### src/rtl/uart_image_loader.sv
// UART 8N1 receiver feeding a sequential byte loader into data memory.
// The receiver runs continuously; the loader only writes while a load is in progress.
module uart_image_loader #(
   parameter int CLK_HZ    = 50000000,
   parameter int BAUD      = 115200,
   parameter int ADDR_W    = 19,
   parameter int BASE_ADDR = 0,
   parameter int IMG_BYTES = 307200
) (
   input  logic              clk,
   input  logic              rst,
   input  logic              start,
   input  logic              uart_rx,
   output logic [ADDR_W-1:0] m_address,
   output logic [7:0]        m_wdata,
   output logic              m_wren,
   output logic              busy,
   output logic              done,
   output logic              frame_err,
   output logic [ADDR_W-1:0] byte_count
);
   localparam int CPB  = CLK_HZ / BAUD;
   localparam int HALF = CPB / 2;
   localparam int CW   = $clog2(CPB + 1);
   localparam logic [CW-1:0]     CPB_M1  = CW'(CPB - 1);
   localparam logic [CW-1:0]     HALF_M1 = CW'(HALF - 1);
   localparam logic [ADDR_W:0]   IMG_END = (ADDR_W + 1)'(IMG_BYTES);
   localparam logic [ADDR_W-1:0] BASE    = ADDR_W'(BASE_ADDR);

   typedef enum logic [2:0] {RX_IDLE, RX_START, RX_DATA, RX_STOP, RX_WAIT} rx_state_t;
   typedef enum logic [1:0] {L_IDLE, L_RECV, L_WRITE, L_DONE} ld_state_t;

   rx_state_t       rx_state;
   ld_state_t       ld_state;
   logic [1:0]      sync;
   logic            rxs;
   logic [CW-1:0]   cnt;
   logic [2:0]      bit_idx;
   logic [7:0]      shreg;
   logic            rx_valid;
   logic            rx_ferr;
   logic [ADDR_W:0] cnt_next;

   assign rxs      = sync[1];
   assign cnt_next = {1'b0, byte_count} + 1'b1;

   // Receiver: samples mid-bit, then waits for the line to return high so a
   // held-low break yields a single framing error rather than a byte stream.
   always_ff @(posedge clk or posedge rst) begin
      if (rst) begin
         sync     <= 2'b11;
         rx_state <= RX_IDLE;
         cnt      <= '0;
         bit_idx  <= '0;
         shreg    <= '0;
         rx_valid <= 1'b0;
         rx_ferr  <= 1'b0;
      end else begin
         sync     <= {sync[0], uart_rx};
         rx_valid <= 1'b0;
         rx_ferr  <= 1'b0;
         case (rx_state)
            RX_IDLE: if (!rxs) begin
               rx_state <= RX_START;
               cnt      <= '0;
               bit_idx  <= '0;
            end
            RX_START: if (cnt == HALF_M1) begin
               cnt      <= '0;
               rx_state <= rxs ? RX_IDLE : RX_DATA;
            end else cnt <= cnt + 1'b1;
            RX_DATA: if (cnt == CPB_M1) begin
               cnt     <= '0;
               shreg   <= {rxs, shreg[7:1]};
               bit_idx <= bit_idx + 1'b1;
               if (bit_idx == 3'd7) rx_state <= RX_STOP;
            end else cnt <= cnt + 1'b1;
            RX_STOP: if (cnt == CPB_M1) begin
               cnt      <= '0;
               rx_valid <= rxs;
               rx_ferr  <= !rxs;
               rx_state <= RX_WAIT;
            end else cnt <= cnt + 1'b1;
            RX_WAIT: if (rxs) rx_state <= RX_IDLE;
            default: rx_state <= RX_IDLE;
         endcase
      end
   end

   always_ff @(posedge clk or posedge rst) begin
      if (rst) begin
         ld_state   <= L_IDLE;
         m_address  <= '0;
         m_wdata    <= '0;
         m_wren     <= 1'b0;
         busy       <= 1'b0;
         done       <= 1'b0;
         frame_err  <= 1'b0;
         byte_count <= '0;
      end else begin
         case (ld_state)
            L_IDLE, L_DONE: if (start) begin
               byte_count <= '0;
               frame_err  <= 1'b0;
               busy       <= 1'b1;
               done       <= 1'b0;
               ld_state   <= L_RECV;
            end
            L_RECV: if (rx_valid) begin
               m_wren    <= 1'b1;
               m_address <= BASE + byte_count;
               m_wdata   <= shreg;
               ld_state  <= L_WRITE;
            end else if (rx_ferr) frame_err <= 1'b1;
            L_WRITE: begin
               m_wren     <= 1'b0;
               byte_count <= cnt_next[ADDR_W-1:0];
               if (cnt_next == IMG_END) begin
                  busy     <= 1'b0;
                  done     <= 1'b1;
                  ld_state <= L_DONE;
               end else ld_state <= L_RECV;
            end
            default: ld_state <= L_IDLE;
         endcase
      end
   end
endmodule
### config.mk
export PLATFORM = asap7
export DESIGN_NAME = uart_image_loader
export DESIGN_NICKNAME = d
export VERILOG_FILES = /design/src/rtl/uart_image_loader.sv
export SDC_FILE = /design/constraint.sdc
export NUM_CORES = 1
export LEC_CHECK = 0
export ABC_AREA = 1
export ABC_CLOCK_PERIOD_IN_PS = 580
export BUFFER_PORTS_ARGS = -buffer_cell BUFx4_ASAP7_75t_R
export CORE_MARGIN = 2.5
export CORE_UTILIZATION = 56
export CORNER = WC
export DETAILED_ROUTE_END_ITERATION = 16
export GPL_TIMING_DRIVEN = 0
export HOLD_SLACK_MARGIN = 8.0
export PLACE_DENSITY_LB_ADDON = 0.25
export SLEW_MARGIN = 20
export SYNTH_ARGS = -nofsm -noshare
export SYNTH_HDL_FRONTEND = slang
export SYNTH_SLANG_ARGS = --single-unit
export TNS_END_PERCENT = 50
### constraint.sdc
# times in ps, capacitances in fF
create_clock -name clk -period 580 [get_ports clk]
set_input_delay 29 -clock clk [delete_from_list [all_inputs] [get_ports clk]]
set_output_delay 29 -clock clk [all_outputs]
set_load 1 [all_outputs]
==> summary.txt, run 1 <==
Pwr
  • Worst VDD drop: 1.612 mV
  • Total power: 0.2032 mW
  • Sw Ratio: 39.77%
  • NetSw: 0.08082 mW
  • P per Cell Area: 2637 nW/µm²
  • Pleak: 957.4 nW
  • Combinational share of power: 25.7%
  • Clk pwr share: 34.4%
  • Seq pwr share: 39.9%
  • Internal: 0.1214 mW

Worst setup path
  • Delay-heaviest family, CP: simple AND/OR/NAND/NOR gates
  • CP arrival: 553 ps
  • Peak per-stage delay on the critical path: 124 ps
  • CP bufs+invs: 4
  • Critical Path End Type: flop
  • CP Class: flop to flop
  • Crit Path Max Fanout: 10
  • Slowest-stage cell, CP: DFFASRHQNx1
  • Worst setup SP type: flop
  • Req. time, crit path: 651 ps
  • Worst path cell trace: AND2x2, INVx1, AND3x1, NOR2x1, INVx2, BUFx3, AO32x1, BUFx2

Detailed routing
  • Routed Antenna Nets: 0
  • Post-DR vias/cell: 6.217
  • Via count: 4333
  • DRC Markers: 0
  • WL/cell: 1.736 µm
  • DR pass1 iterations: 4
  • Drt total wl: 1210 µm
  • Iter 0 DRT Violations: 52

Worst hold path
  • Hold Crit Class: input pin to asynchronous set/reset pin

Final layout
  • Final instance area: 77.06 µm²
  • Post-route non-filler standard cell count: 697
  • Layout cell share with drive strength beyond 1: 26.73%
  • Area Growth Syn to Fin: 21.83%
  • ANT cells: 0
  • Nets: 620

Global routing
  • Vias in the first global route: 4066
  • Grt ovf: 0
  • Largest net degree at the start of global routing: 33
  • First-pass GRT wire length: 1984 µm
  • GRT Util Overall: 6.088%

Run
  • Max Cap Viol: 0

Die
  • Die Wd: 15.63 µm
  • Die area: 244.2 µm²
  • DIE HEIGHT: 15.63 µm
  • Initial core utilization: 58.24%
  • Row cnt: 38
  • I/O pin count: 54
  • Core area: 108.6 µm²

Synthesis
  • Post-synth top area share: 47.35%
  • Seq cells post-synth: 79
  • Main area contributors after synthesis: DFFASRHQNx1 47%, NOR2x1 9.5%, AO21x1 6.8%
  • Mapped cell area: 63.25 µm²
  • Yosys warns: 1
  • Synthesized area per cell: 0.1366 µm²
  • Synth cell types: 30
  • Post-Syn Instances: 463
  • Post-synth top area cell: DFFASRHQNx1
  • Post-synthesis sequential area ratio: 47.35%

Timing
  • Slew Limit Headroom: 65.24%
  • Worst setup margin: 97.83 ps
  • Max Slew Vio Count: 0
  • Final hold slack: 20.08 ps
  • Final Skew: 9.657 ps
  • Peak Freq: 2.074 GHz
  • Final period utilization: 83.13%
  • Final hold vios: 0
  • Least-Margin Pin Slew: 111.2 ps
  • Final min period: 482.2 ps
  • RSZ-0062 raised after global routing: no
  • Endpoints failing setup: 0

Placed design
  • GPL Wtd Cong: 0.5497
  • Placed inst area: 74.97 µm²
  • Detailed Place HPWL: 939.9 µm
  • Pre-CTS WS: 108.9 ps
  • I/O Buffers: 53
  • Placed cells: 672

Clocking
  • Clock sink total: 79
  • Clock Pin Slew Worst Setup and Hold Paths: 62 ps
  • Post-CTS Setup Bufs: 0
  • Clock latency on the worst-skew pair: 98 ps
  • TritonCTS clock tree: done
  • H-tree lvl count: 3
  • Clk root buf: BUFx2
  • CTS Buf Count: 9
  • Clock Path Buffers: 2

Outcome
  • Status: completed
[layout make-up]
class                           instances  area, µm²
Fill cell                             575      31.54
Buffer                                 28      2.114
Timing Repair Buffer                   64      6.707
Clock inverter                          4     0.3499
Sequential cell                        79      29.95
Multi-Input combinational cell        264      27.03
Clock buffer                           12      1.079
Inverter                               91      4.155
Tie cell                               79      3.455
Tap cell                               76      2.216
[placed cells by master, fill, tap and decap left out, types with 6 or more instances in the layout]
cell / n
AND2x2: 14
AND3x1: 11
AO21x1: 49
AO32x1: 17
AOI21x1: 8
BUFx2: 42
BUFx4: 53
DFFASRHQNx1: 79
INVx1: 82
INVx2: 7
NAND2x1: 30
NAND2x2: 6
NOR2x1: 69
NOR2x2: 9
NOR3x1: 7
OA21x2: 9
OAI21x1: 7
TIEHIx1: 79
XOR2x2: 8
[logic make-up after synthesis]
family                 synth area share, %
flip-flops                           47.35
other                              0.06916
AND/OR/NAND/NOR                      25.77
XOR/XNOR                             2.835
AO/OA/AOI/OAI                        14.13
buffers and inverters                9.843
[synthesized netlist by cell type]
library cell	count
INVx1	83
DFFASRHQNx1	79
NOR2x1	69
AO21x1	49
NAND2x1	30
BUFx2	23
AO32x1	17
AND2x2	14
AND3x1	11
NOR2x2	9
OA21x2	9
AOI21x1	8
XOR2x2	8
INVx2	7
NOR3x1	7
OAI21x1	7
NAND2x2	6
BUFx3	5
NAND3x1	5
OR3x1	4
AND4x1	2
OR4x1	2
XOR2x1	2
AND2x4	1
AND3x4	1
AND5x1	1
INVx3	1
OR5x1	1
TIEHIx1	1
XNOR2x2	1
[per-stage QoR]
step	setup TNS [ps]	util (%)
6_report	0	70.96
5_1_grt	0	70.96
4_1_cts	0	70.96
3_5_place_dp	0	69.04
3_3_place_gp	-183.0	68.41
2_1_floorplan	0	-
[power groups by stage]
stage	Clock (mW)	Sequential, mW	Combinational, mW
final	0.0700	0.0811	0.0522
after detailed placement	0	0.0837	0.0512
after global routing	0.0739	0.0813	0.0550
after floorplan	0	0.0834	0.0393
after CTS	0.0707	0.0811	0.0519
after global placement	0	0.0836	0.0492
[state kept, by name (all words and copies together) (netlist names), 2 cells and up]
signal	count
m_wdata	8
m_address	19
rx_state	3
shreg	8
sync	2
cnt	9
byte_count	19
bit_idx	3
ld_state	2
[worst register-to-register path, stage by stage, from the launching register on]
cell and delay, ps:
DFFASRHQNx1 124, AND2x2 64, INVx1 52, AND3x1 59, NOR2x1 29, INVx2 18
BUFx3 39, AO32x1 43, BUFx2 27
[metal layers]
layer / up-vias / wire length [µm] / GRT usage, %
M1: 1662 / - / -
M2: 2360 / 433 / 13.61
M3: 278 / 597 / 12.17
M4: 33 / 156 / 2.493
M5: 0 / 23 / 1.382
M6: 0 / 0 / 0
M7: - / 0 / 0
[path summary, 6_finish.rpt]
kind / startpoint / endpoint / slack (ps) / cells past startpoint
max: ld_state[0] / byte_count[3] / 98 / 8
min: rst / m_wdata[1] / 20 / 5
max reg2reg: ld_state[0] / byte_count[3] / 98 / 8
min reg2reg: sync[0] / sync[1] / 66 / 1
max in group asynchronous: rst / sync[0] / 456 / 5
min in group clk: start / ld_state[1] / 21 / 6
[what timing repair did]
action | CTS | global route
endpoints found under the hold margin | 83 | 0
hold buffers | 9 | 0
gates resized for setup | 0 | 0
Power figures use the tool's default switching activity.
==> run 2: changes to the inputs <==
Settings changed: ABC_CLOCK_PERIOD_IN_PS 580 to 483.
Clock period 580 ps to 483 ps, I/O delays scaled along.
==> run 2 against run 1 <==
  * Critical path depth rose by 2
  * Via count fell by 1.6%
  * Critical endpoint is now byte_count[4]
  * Worst setup slack got worse by 77 ps
==> summary.txt, run 2 (synthesized netlist as in run 1, its figures left out) <==
Final layout
  • Commonest non-fill, non-tap cell in the layout: INVx1 (unchanged)
  • Layout fillers: 567 (was 575)
  • Top flop regs: byte_count (19), m_address (19), cnt (9) (unchanged)
  • Multi-input gate area: 27.03 µm² (unchanged)
  • Storage cell area: 29.95 µm² (unchanged)
  • Layout cell share with drive strength beyond 1: 27.13% (was 26.73%)
  • Area Growth Syn to Fin: 23.37% (was 21.83%)
  • Most frequent cells in the layout: 81 x INVx1, 79 x DFFASRHQNx1, 79 x TIEHIx1, 69 x NOR2x1, 53 x BUFx4 (was 82 x INVx1, 79 x DFFASRHQNx1, 79 x TIEHIx1, 69 x NOR2x1, 53 x BUFx4)
  • ANT cells: 0 (unchanged)
  • Nets: 622 (was 620)

Timing
  • Least-Margin Pin Slew: 148.5 ps (was 111.2 ps)
  • Max Slew Vio Count: 0 (unchanged)
  • Final min period: 462.1 ps (was 482.2 ps)
  • Final hold vios: 0 (unchanged)
  • Endpoints failing setup: 0 (unchanged)
  • Setup TNS: 0 ps (unchanged)
  • Final hold slack: 16.04 ps (was 20.08 ps)
  • Slew Limit Headroom: 53.59% (was 65.24%)
  • Final Skew: 10.81 ps (was 9.657 ps)
  • Final period utilization: 95.67% (was 83.13%)
  • Peak Freq: 2.164 GHz (was 2.074 GHz)
  • RSZ-0062 raised after global routing: no (unchanged)

Detailed routing
  • DRC Markers: 0 (unchanged)
  • Routed wl M3: 602 µm (was 597 µm)
  • Post-DR vias/cell: 6.097 (was 6.217)
  • Iter 0 DRT Violations: 93 (was 52)
  • Routed Antenna Nets: 0 (unchanged)
  • Via count: 4262 (was 4333)
  • WL/cell: 1.730 µm (was 1.736 µm)
  • M2 wire length: 452 µm (was 433 µm)
  • M4 routed WL: 126 µm (was 156 µm)
  • Drt total wl: 1209 µm (was 1210 µm)
  • DR pass1 iterations: 3 (was 4)

Global routing
  • GRT Util Overall: 6.171% (was 6.088%)
  • Grt ovf: 0 (unchanged)
  • Largest net degree at the start of global routing: 33 (unchanged)
  • First-pass GRT wire length: 1991 µm (was 1984 µm)
  • Vias in the first global route: 3999 (was 4066)

Pwr
  • Clk pwr share: 34.7% (was 34.4%)
  • Total power: 0.2449 mW (was 0.2032 mW)
  • Combinational share of power: 25.8% (was 25.7%)
  • Seq pwr share: 39.5% (was 39.9%)
  • P per Cell Area: 3138 nW/µm² (was 2637 nW/µm²)
  • NetSw: 0.1041 mW (was 0.08082 mW)
  • Internal: 0.1398 mW (was 0.1214 mW)
  • Worst VDD drop: 1.795 mV (was 1.612 mV)
  • Sw Ratio: 42.53% (was 39.77%)
  • Pleak: 959.3 nW (was 957.4 nW)

Worst setup path
  • Critical Path End Type: flop (unchanged)
  • CP bufs+invs: 6 (was 4)
  • Slowest-stage cell, CP: DFFASRHQNx1 (unchanged)
  • Peak per-stage delay on the critical path: 114 ps (was 124 ps)
  • Worst setup SP type: flop (unchanged)
  • CP Class: flop to flop (unchanged)
  • Worst path cell trace: INVx2, BUFx3, NOR2x2, INVx2, AND3x1, NOR2x1, INVx2, BUFx3, AO32x1, BUFx2 (was AND2x2, INVx1, AND3x1, NOR2x1, INVx2, BUFx3, AO32x1, BUFx2)
  • Delay-heaviest family, CP: buffers and inverters (was simple AND/OR/NAND/NOR gates)
  • Most used cell, CP: INVx2
  • Setup slack, reg-to-reg: 21 ps (was 98 ps)
  • Crit Path Max Fanout: 10 (unchanged)
  • CP arrival: 538 ps (was 553 ps)
  • Req. time, crit path: 559 ps (was 651 ps)

Die
  • DIE HEIGHT: 15.63 µm (unchanged)
  • I/O pin count: 54 (unchanged)
  • Initial core utilization: 58.24% (unchanged)
  • Row cnt: 38 (unchanged)
  • Core area: 108.6 µm² (unchanged)
  • Die area: 244.2 µm² (unchanged)
  • Die Wd: 15.63 µm (unchanged)

Placed design
  • GPL Wtd Cong: 0.5469 (was 0.5497)
  • I/O Buffers: 53 (unchanged)
  • Detailed Place HPWL: 955 µm (was 939.9 µm)

Worst hold path
  • Hold Crit Class: input pin to flop (was input pin to asynchronous set/reset pin)

Clocking
  • Clock latency on the worst-skew pair: 103 ps (was 98 ps)
  • Clock Path Buffers: 2 (unchanged)
  • Clock sink total: 79 (unchanged)
  • H-tree lvl count: 3 (unchanged)
  • Clock Pin Slew Worst Setup and Hold Paths: 68 ps (was 62 ps)
  • Clk root buf: BUFx2 (unchanged)
  • CTS Buf Count: 9 (unchanged)
  • TritonCTS clock tree: done (unchanged)

Outcome
  • Status: completed (unchanged)

Run
  • Max Cap Viol: 0 (unchanged)
-- run 2: cell count changes in the layout (fill, tap and decap cells not counted) --
cell,delta
CKINVDCx6p67,+1
INVx2,+1
INVx3,-1
BUFx8,-2
INVx1,-1
CKINVDCx5p33,+3
BUFx2,+1
-- run 2: worst paths after layout --
| kind | startpoint | endpoint | cells after the start |
|---|---|---|---|
| min in group asynchronous | rst | rx_state[1] | 6 |
| setup / recovery | ld_state[1] | byte_count[4] | 10 |
| hold reg to reg | sync[0] | sync[1] | 1 |
| setup reg to reg | ld_state[1] | byte_count[4] | 10 |
| max in group asynchronous | rst | byte_count[13] | 6 |
| hold / removal | start | done | 5 |
-- run 2: what timing repair did --
action                                  4_1_cts  5_1_grt
endpoints found under the setup margin        0       16
hold endpoints to repair                     83        0
hold buffers                                 10        0
resized for setup                             0        1
setup buffers                                 0        1
-- run 2: worst register-to-register path, stage delays in order, from the launching register on --
cell and delay [ps]:
DFFASRHQNx1 114, INVx2 20, BUFx3 44, NOR2x2 31
INVx2 24, AND3x1 47, NOR2x1 28, INVx2 17
BUFx3 38, AO32x1 44, BUFx2 29
-- run 2: metrics by stage --
stage | utilization [%] | cell area, µm² | std cells | setup slack, ps
global placement | 68.42 | 74.30 | 670 | 23.49
global route | 71.86 | 78.03 | 699 | 1.354
CTS | 71.78 | 77.94 | 698 | 5.078
floorplan | - | 66.67 | 541 | 62.23
finish | 71.86 | 78.03 | 699 | 20.91
detailed placement | 69.04 | 74.97 | 672 | 20.87
-- run 2: final cells by class --
class | count | share of cell area (%)
Timing Repair Buffer | 66 | 8.782
Tie cell | 79 | 4.428
Multi-Input combinational cell | 264 | 34.64
Tap cell | 76 | 2.840
Clock buffer | 9 | 0.8408
Sequential cell | 79 | 38.38
Clock inverter | 7 | 2.037
Buffer | 28 | 2.709
Inverter | 91 | 5.344
-- run 2: metal layers --
metal / GRT usage, % / share of wire (%)
M7: 0 / 0
M6: 0 / 0
M5: 1.480 / 2.2
M4: 1.997 / 10
M3: 12.67 / 50
M2: 13.82 / 37
-- run 2: power by group through the flow --
stage | Sequential, mW | Clock (mW) | Combinational (mW)
CTS | 0.0972 | 0.0862 | 0.0617
global placement | 0.100 | 0 | 0.0584
finish | 0.0967 | 0.0851 | 0.0631
floorplan | 0.100 | 0 | 0.0471
global route | 0.0971 | 0.0925 | 0.0672
detailed placement | 0.100 | 0 | 0.0605
==> run 3: changes to the inputs <==
Settings changed: ABC_CLOCK_PERIOD_IN_PS 483 to 550, CORE_MARGIN 2.5 to 1, SETUP_SLACK_MARGIN set to 20.0.
Clock period 483 ps to 550 ps, I/O delays scaled along.
==> run 3 against run 2 <==
  * Count of clock-buffer cells in the layout up 2
  * Power down 15%
  * Clock skew fell by 1.3 ps
  * Sequential power shrank 12%
  * Critical path depth decreased by 2
  * Die area shrank 35%
  * Register-to-register slack gained 52 ps
  * Via count about the same
  * Clock power down 20%
  * Maximum frequency decreased by 3.2%
  * Utilization down 2.8 points
==> summary.txt, run 3 (synthesized netlist as in run 1, its figures left out) <==
Outcome
  • Status: completed (unchanged)

Final layout
  • Area Growth Syn to Fin: 21.62% (was 23.37%)
  • Most frequent cells in the layout: 82 x INVx1, 79 x DFFASRHQNx1, 79 x TIEHIx1, 69 x NOR2x1, 53 x BUFx4 (was 81 x INVx1, 79 x DFFASRHQNx1, 79 x TIEHIx1, 69 x NOR2x1, 53 x BUFx4)
  • Top flop regs: byte_count (19), m_address (19), cnt (9) (unchanged)
  • Final instance area: 76.92 µm² (was 78.03 µm²)
  • Layout cell share with drive strength beyond 1: 26.49% (was 27.13%)
  • Nets: 620 (was 622)
  • Commonest non-fill, non-tap cell in the layout: INVx1 (unchanged)
  • ANT cells: 0 (unchanged)

Timing
  • Least-Margin Pin Slew: 105.5 ps (was 148.5 ps)
  • Final hold vios: 0 (unchanged)
  • Max Slew Vio Count: 0 (unchanged)
  • Final period utilization: 86.82% (was 95.67%)
  • Setup TNS: 0 ps (unchanged)
  • Slew Limit Headroom: 67.02% (was 53.59%)
  • Final min period: 477.5 ps (was 462.1 ps)
  • Peak Freq: 2.094 GHz (was 2.164 GHz)
  • Endpoints failing setup: 0 (unchanged)
  • Final Skew: 9.518 ps (was 10.81 ps)
  • RSZ-0062 raised after global routing: no (unchanged)

Clocking
  • Post-CTS Setup Bufs: 0 (unchanged)
  • Clock latency on the worst-skew pair: 99 ps (was 103 ps)
  • Clock Pin Slew Worst Setup and Hold Paths: 58 ps (was 68 ps)
  • # resized after CTS: 0 (unchanged)
  • H-tree lvl count: 3 (unchanged)
  • CTS Buf Count: 9 (unchanged)
  • Clock Path Buffers: 2 (unchanged)
  • Clk root buf: BUFx2 (unchanged)
  • TritonCTS clock tree: done (unchanged)
  • Clock sink total: 79 (unchanged)

Worst setup path
  • Worst path cell trace: AND2x2, INVx1, AND3x1, NOR2x1, INVx2, BUFx3, AO32x1, BUFx2 (was INVx2, BUFx3, NOR2x2, INVx2, AND3x1, NOR2x1, INVx2, BUFx3, AO32x1, BUFx2)
  • Worst setup SP type: flop (unchanged)
  • Crit Path Max Fanout: 10 (unchanged)
  • Peak per-stage delay on the critical path: 121 ps (was 114 ps)
  • CP Class: flop to flop (unchanged)
  • Req. time, crit path: 621 ps (was 559 ps)
  • Slowest-stage cell, CP: DFFASRHQNx1 (unchanged)
  • CP arrival: 548 ps (was 538 ps)
  • Critical Path End Type: flop (unchanged)

Run
  • Max Cap Viol: 0 (unchanged)

Detailed routing
  • WL/cell: 1.605 µm (was 1.730 µm)
  • Post-DR vias/cell: 6.113 (was 6.097)
  • Iter 0 DRT Violations: 96 (was 93)
  • Via count: 4261 (was 4262)
  • Max Used Layer: M5 (unchanged)
  • DRC Markers: 0 (unchanged)
  • Routed Antenna Nets: 0 (unchanged)
  • Routed wl M3: 545 µm (was 602 µm)
  • Drt total wl: 1119 µm (was 1209 µm)
  • DR pass1 iterations: 3 (unchanged)
  • M4 routed WL: 123 µm (was 126 µm)
  • M2 wire length: 426 µm (was 452 µm)

Global routing
  • Grt ovf: 0 (unchanged)
  • Vias in the first global route: 3982 (was 3999)
  • First-pass GRT wire length: 1877 µm (was 1991 µm)
  • GRT Util Overall: 8.911% (was 6.171%)
  • Largest net degree at the start of global routing: 33 (unchanged)

Placed design
  • I/O Buffers: 53 (unchanged)
  • Placed inst area: 75.03 µm² (was 74.97 µm²)
  • GPL Wtd Cong: 0.5319 (was 0.5469)
  • Detailed Place HPWL: 841.1 µm (was 955 µm)

Worst hold path
  • Hold Crit Class: input pin to asynchronous set/reset pin (was input pin to flop)

Die
  • DIE HEIGHT: 12.63 µm (was 15.63 µm)
  • Core area: 111.5 µm² (was 108.6 µm²)
  • Initial core utilization: 56.75% (was 58.24%)
  • Die Wd: 12.63 µm (was 15.63 µm)
  • Die area: 159.4 µm² (was 244.2 µm²)
  • I/O pin count: 54 (unchanged)
  • Row cnt: 39 (was 38)

Pwr
  • Pleak: 954.4 nW (was 959.3 nW)
  • Worst VDD drop: 1.645 mV (was 1.795 mV)
  • P per Cell Area: 2704 nW/µm² (was 3138 nW/µm²)
## run 3: cell count changes in the layout (fill, tap and decap cells not counted)
cell          previous run  this run
BUFx2                   43        41
INVx4                    3         2
CKINVDCx6p67             1         0
BUFx8                    0         2
INVx3                    1         3
CKINVDCx5p33             3         0
INVx2                    8         7
INVx1                   81        82
INVx5                    1         0
## run 3: routing by layer
| layer | global-route usage (%) | vias to the layer above |
|---|---|---|
| M7 | 0 | - |
| M2 | 21.55 | 2298 |
| M5 | 2.472 | 0 |
| M1 | - | 1659 |
| M3 | 17.63 | 272 |
| M6 | 0 | 0 |
| M4 | 2.195 | 32 |
## run 3: worst max-delay path, delay by kind of cell (launching register included)
family / cells / cell delay, ps
AND/OR/NAND/NOR: 3 / 152
buffers and inverters: 4 / 134
flip-flops: 1 / 121
AO/OA/AOI/OAI: 1 / 41
## run 3: area by class of cell
type | instances | area (µm²)
tap | 78 | 2.274
sequential | 79 | 29.95
buffer | 28 | 2.114
timing repair buffer | 64 | 6.707
inverter | 91 | 4.155
clock buffer | 11 | 1.006
tie | 79 | 3.455
fill | 623 | 34.53
clock inverter | 3 | 0.2333
multi-input combinational | 264 | 27.03
## run 3: timing repair
action                                  4_1_cts  5_1_grt
hold buffers                                  9        0
hold endpoints to repair                     83        0
endpoints found under the setup margin        0        0
## run 3: report_power, final
part	leakage (nW)	internal, mW	switching, mW
clock	18.6	0.0245	0.0437
sequential	150	0.0817	0.00351
combinational	786	0.0193	0.0344
total	954	0.125	0.0816
## run 3: final timing paths
check	start	end	slack [ps]	cells past startpoint
hold / removal	rst	shreg[2]	18	5
min in group clk	start	ld_state[1]	24	6
hold reg to reg	sync[0]	sync[1]	66	1
max in group asynchronous	rst	sync[0]	431	5
setup reg to reg	ld_state[0]	byte_count[5]	72	8
setup / recovery	ld_state[0]	byte_count[5]	72	8
## run 3: metrics by stage
step | total power [mW] | utilization (%) | setup WS, ps | hold WS [ps] | instances
final | 0.2080 | 69.02 | 72.49 | 18.42 | 697
after global routing | 0.2162 | 69.02 | 55.85 | 12.20 | 697
after CTS | 0.2084 | 69.02 | 74.56 | 20.64 | 697
after detailed placement | 0.1414 | 67.32 | 85.88 | 46.09 | 674
after global placement | 0.1397 | 66.71 | -122.6 | 46.04 | 672
after floorplan | 0.1293 | - | 37.20 | 8.643 | 541
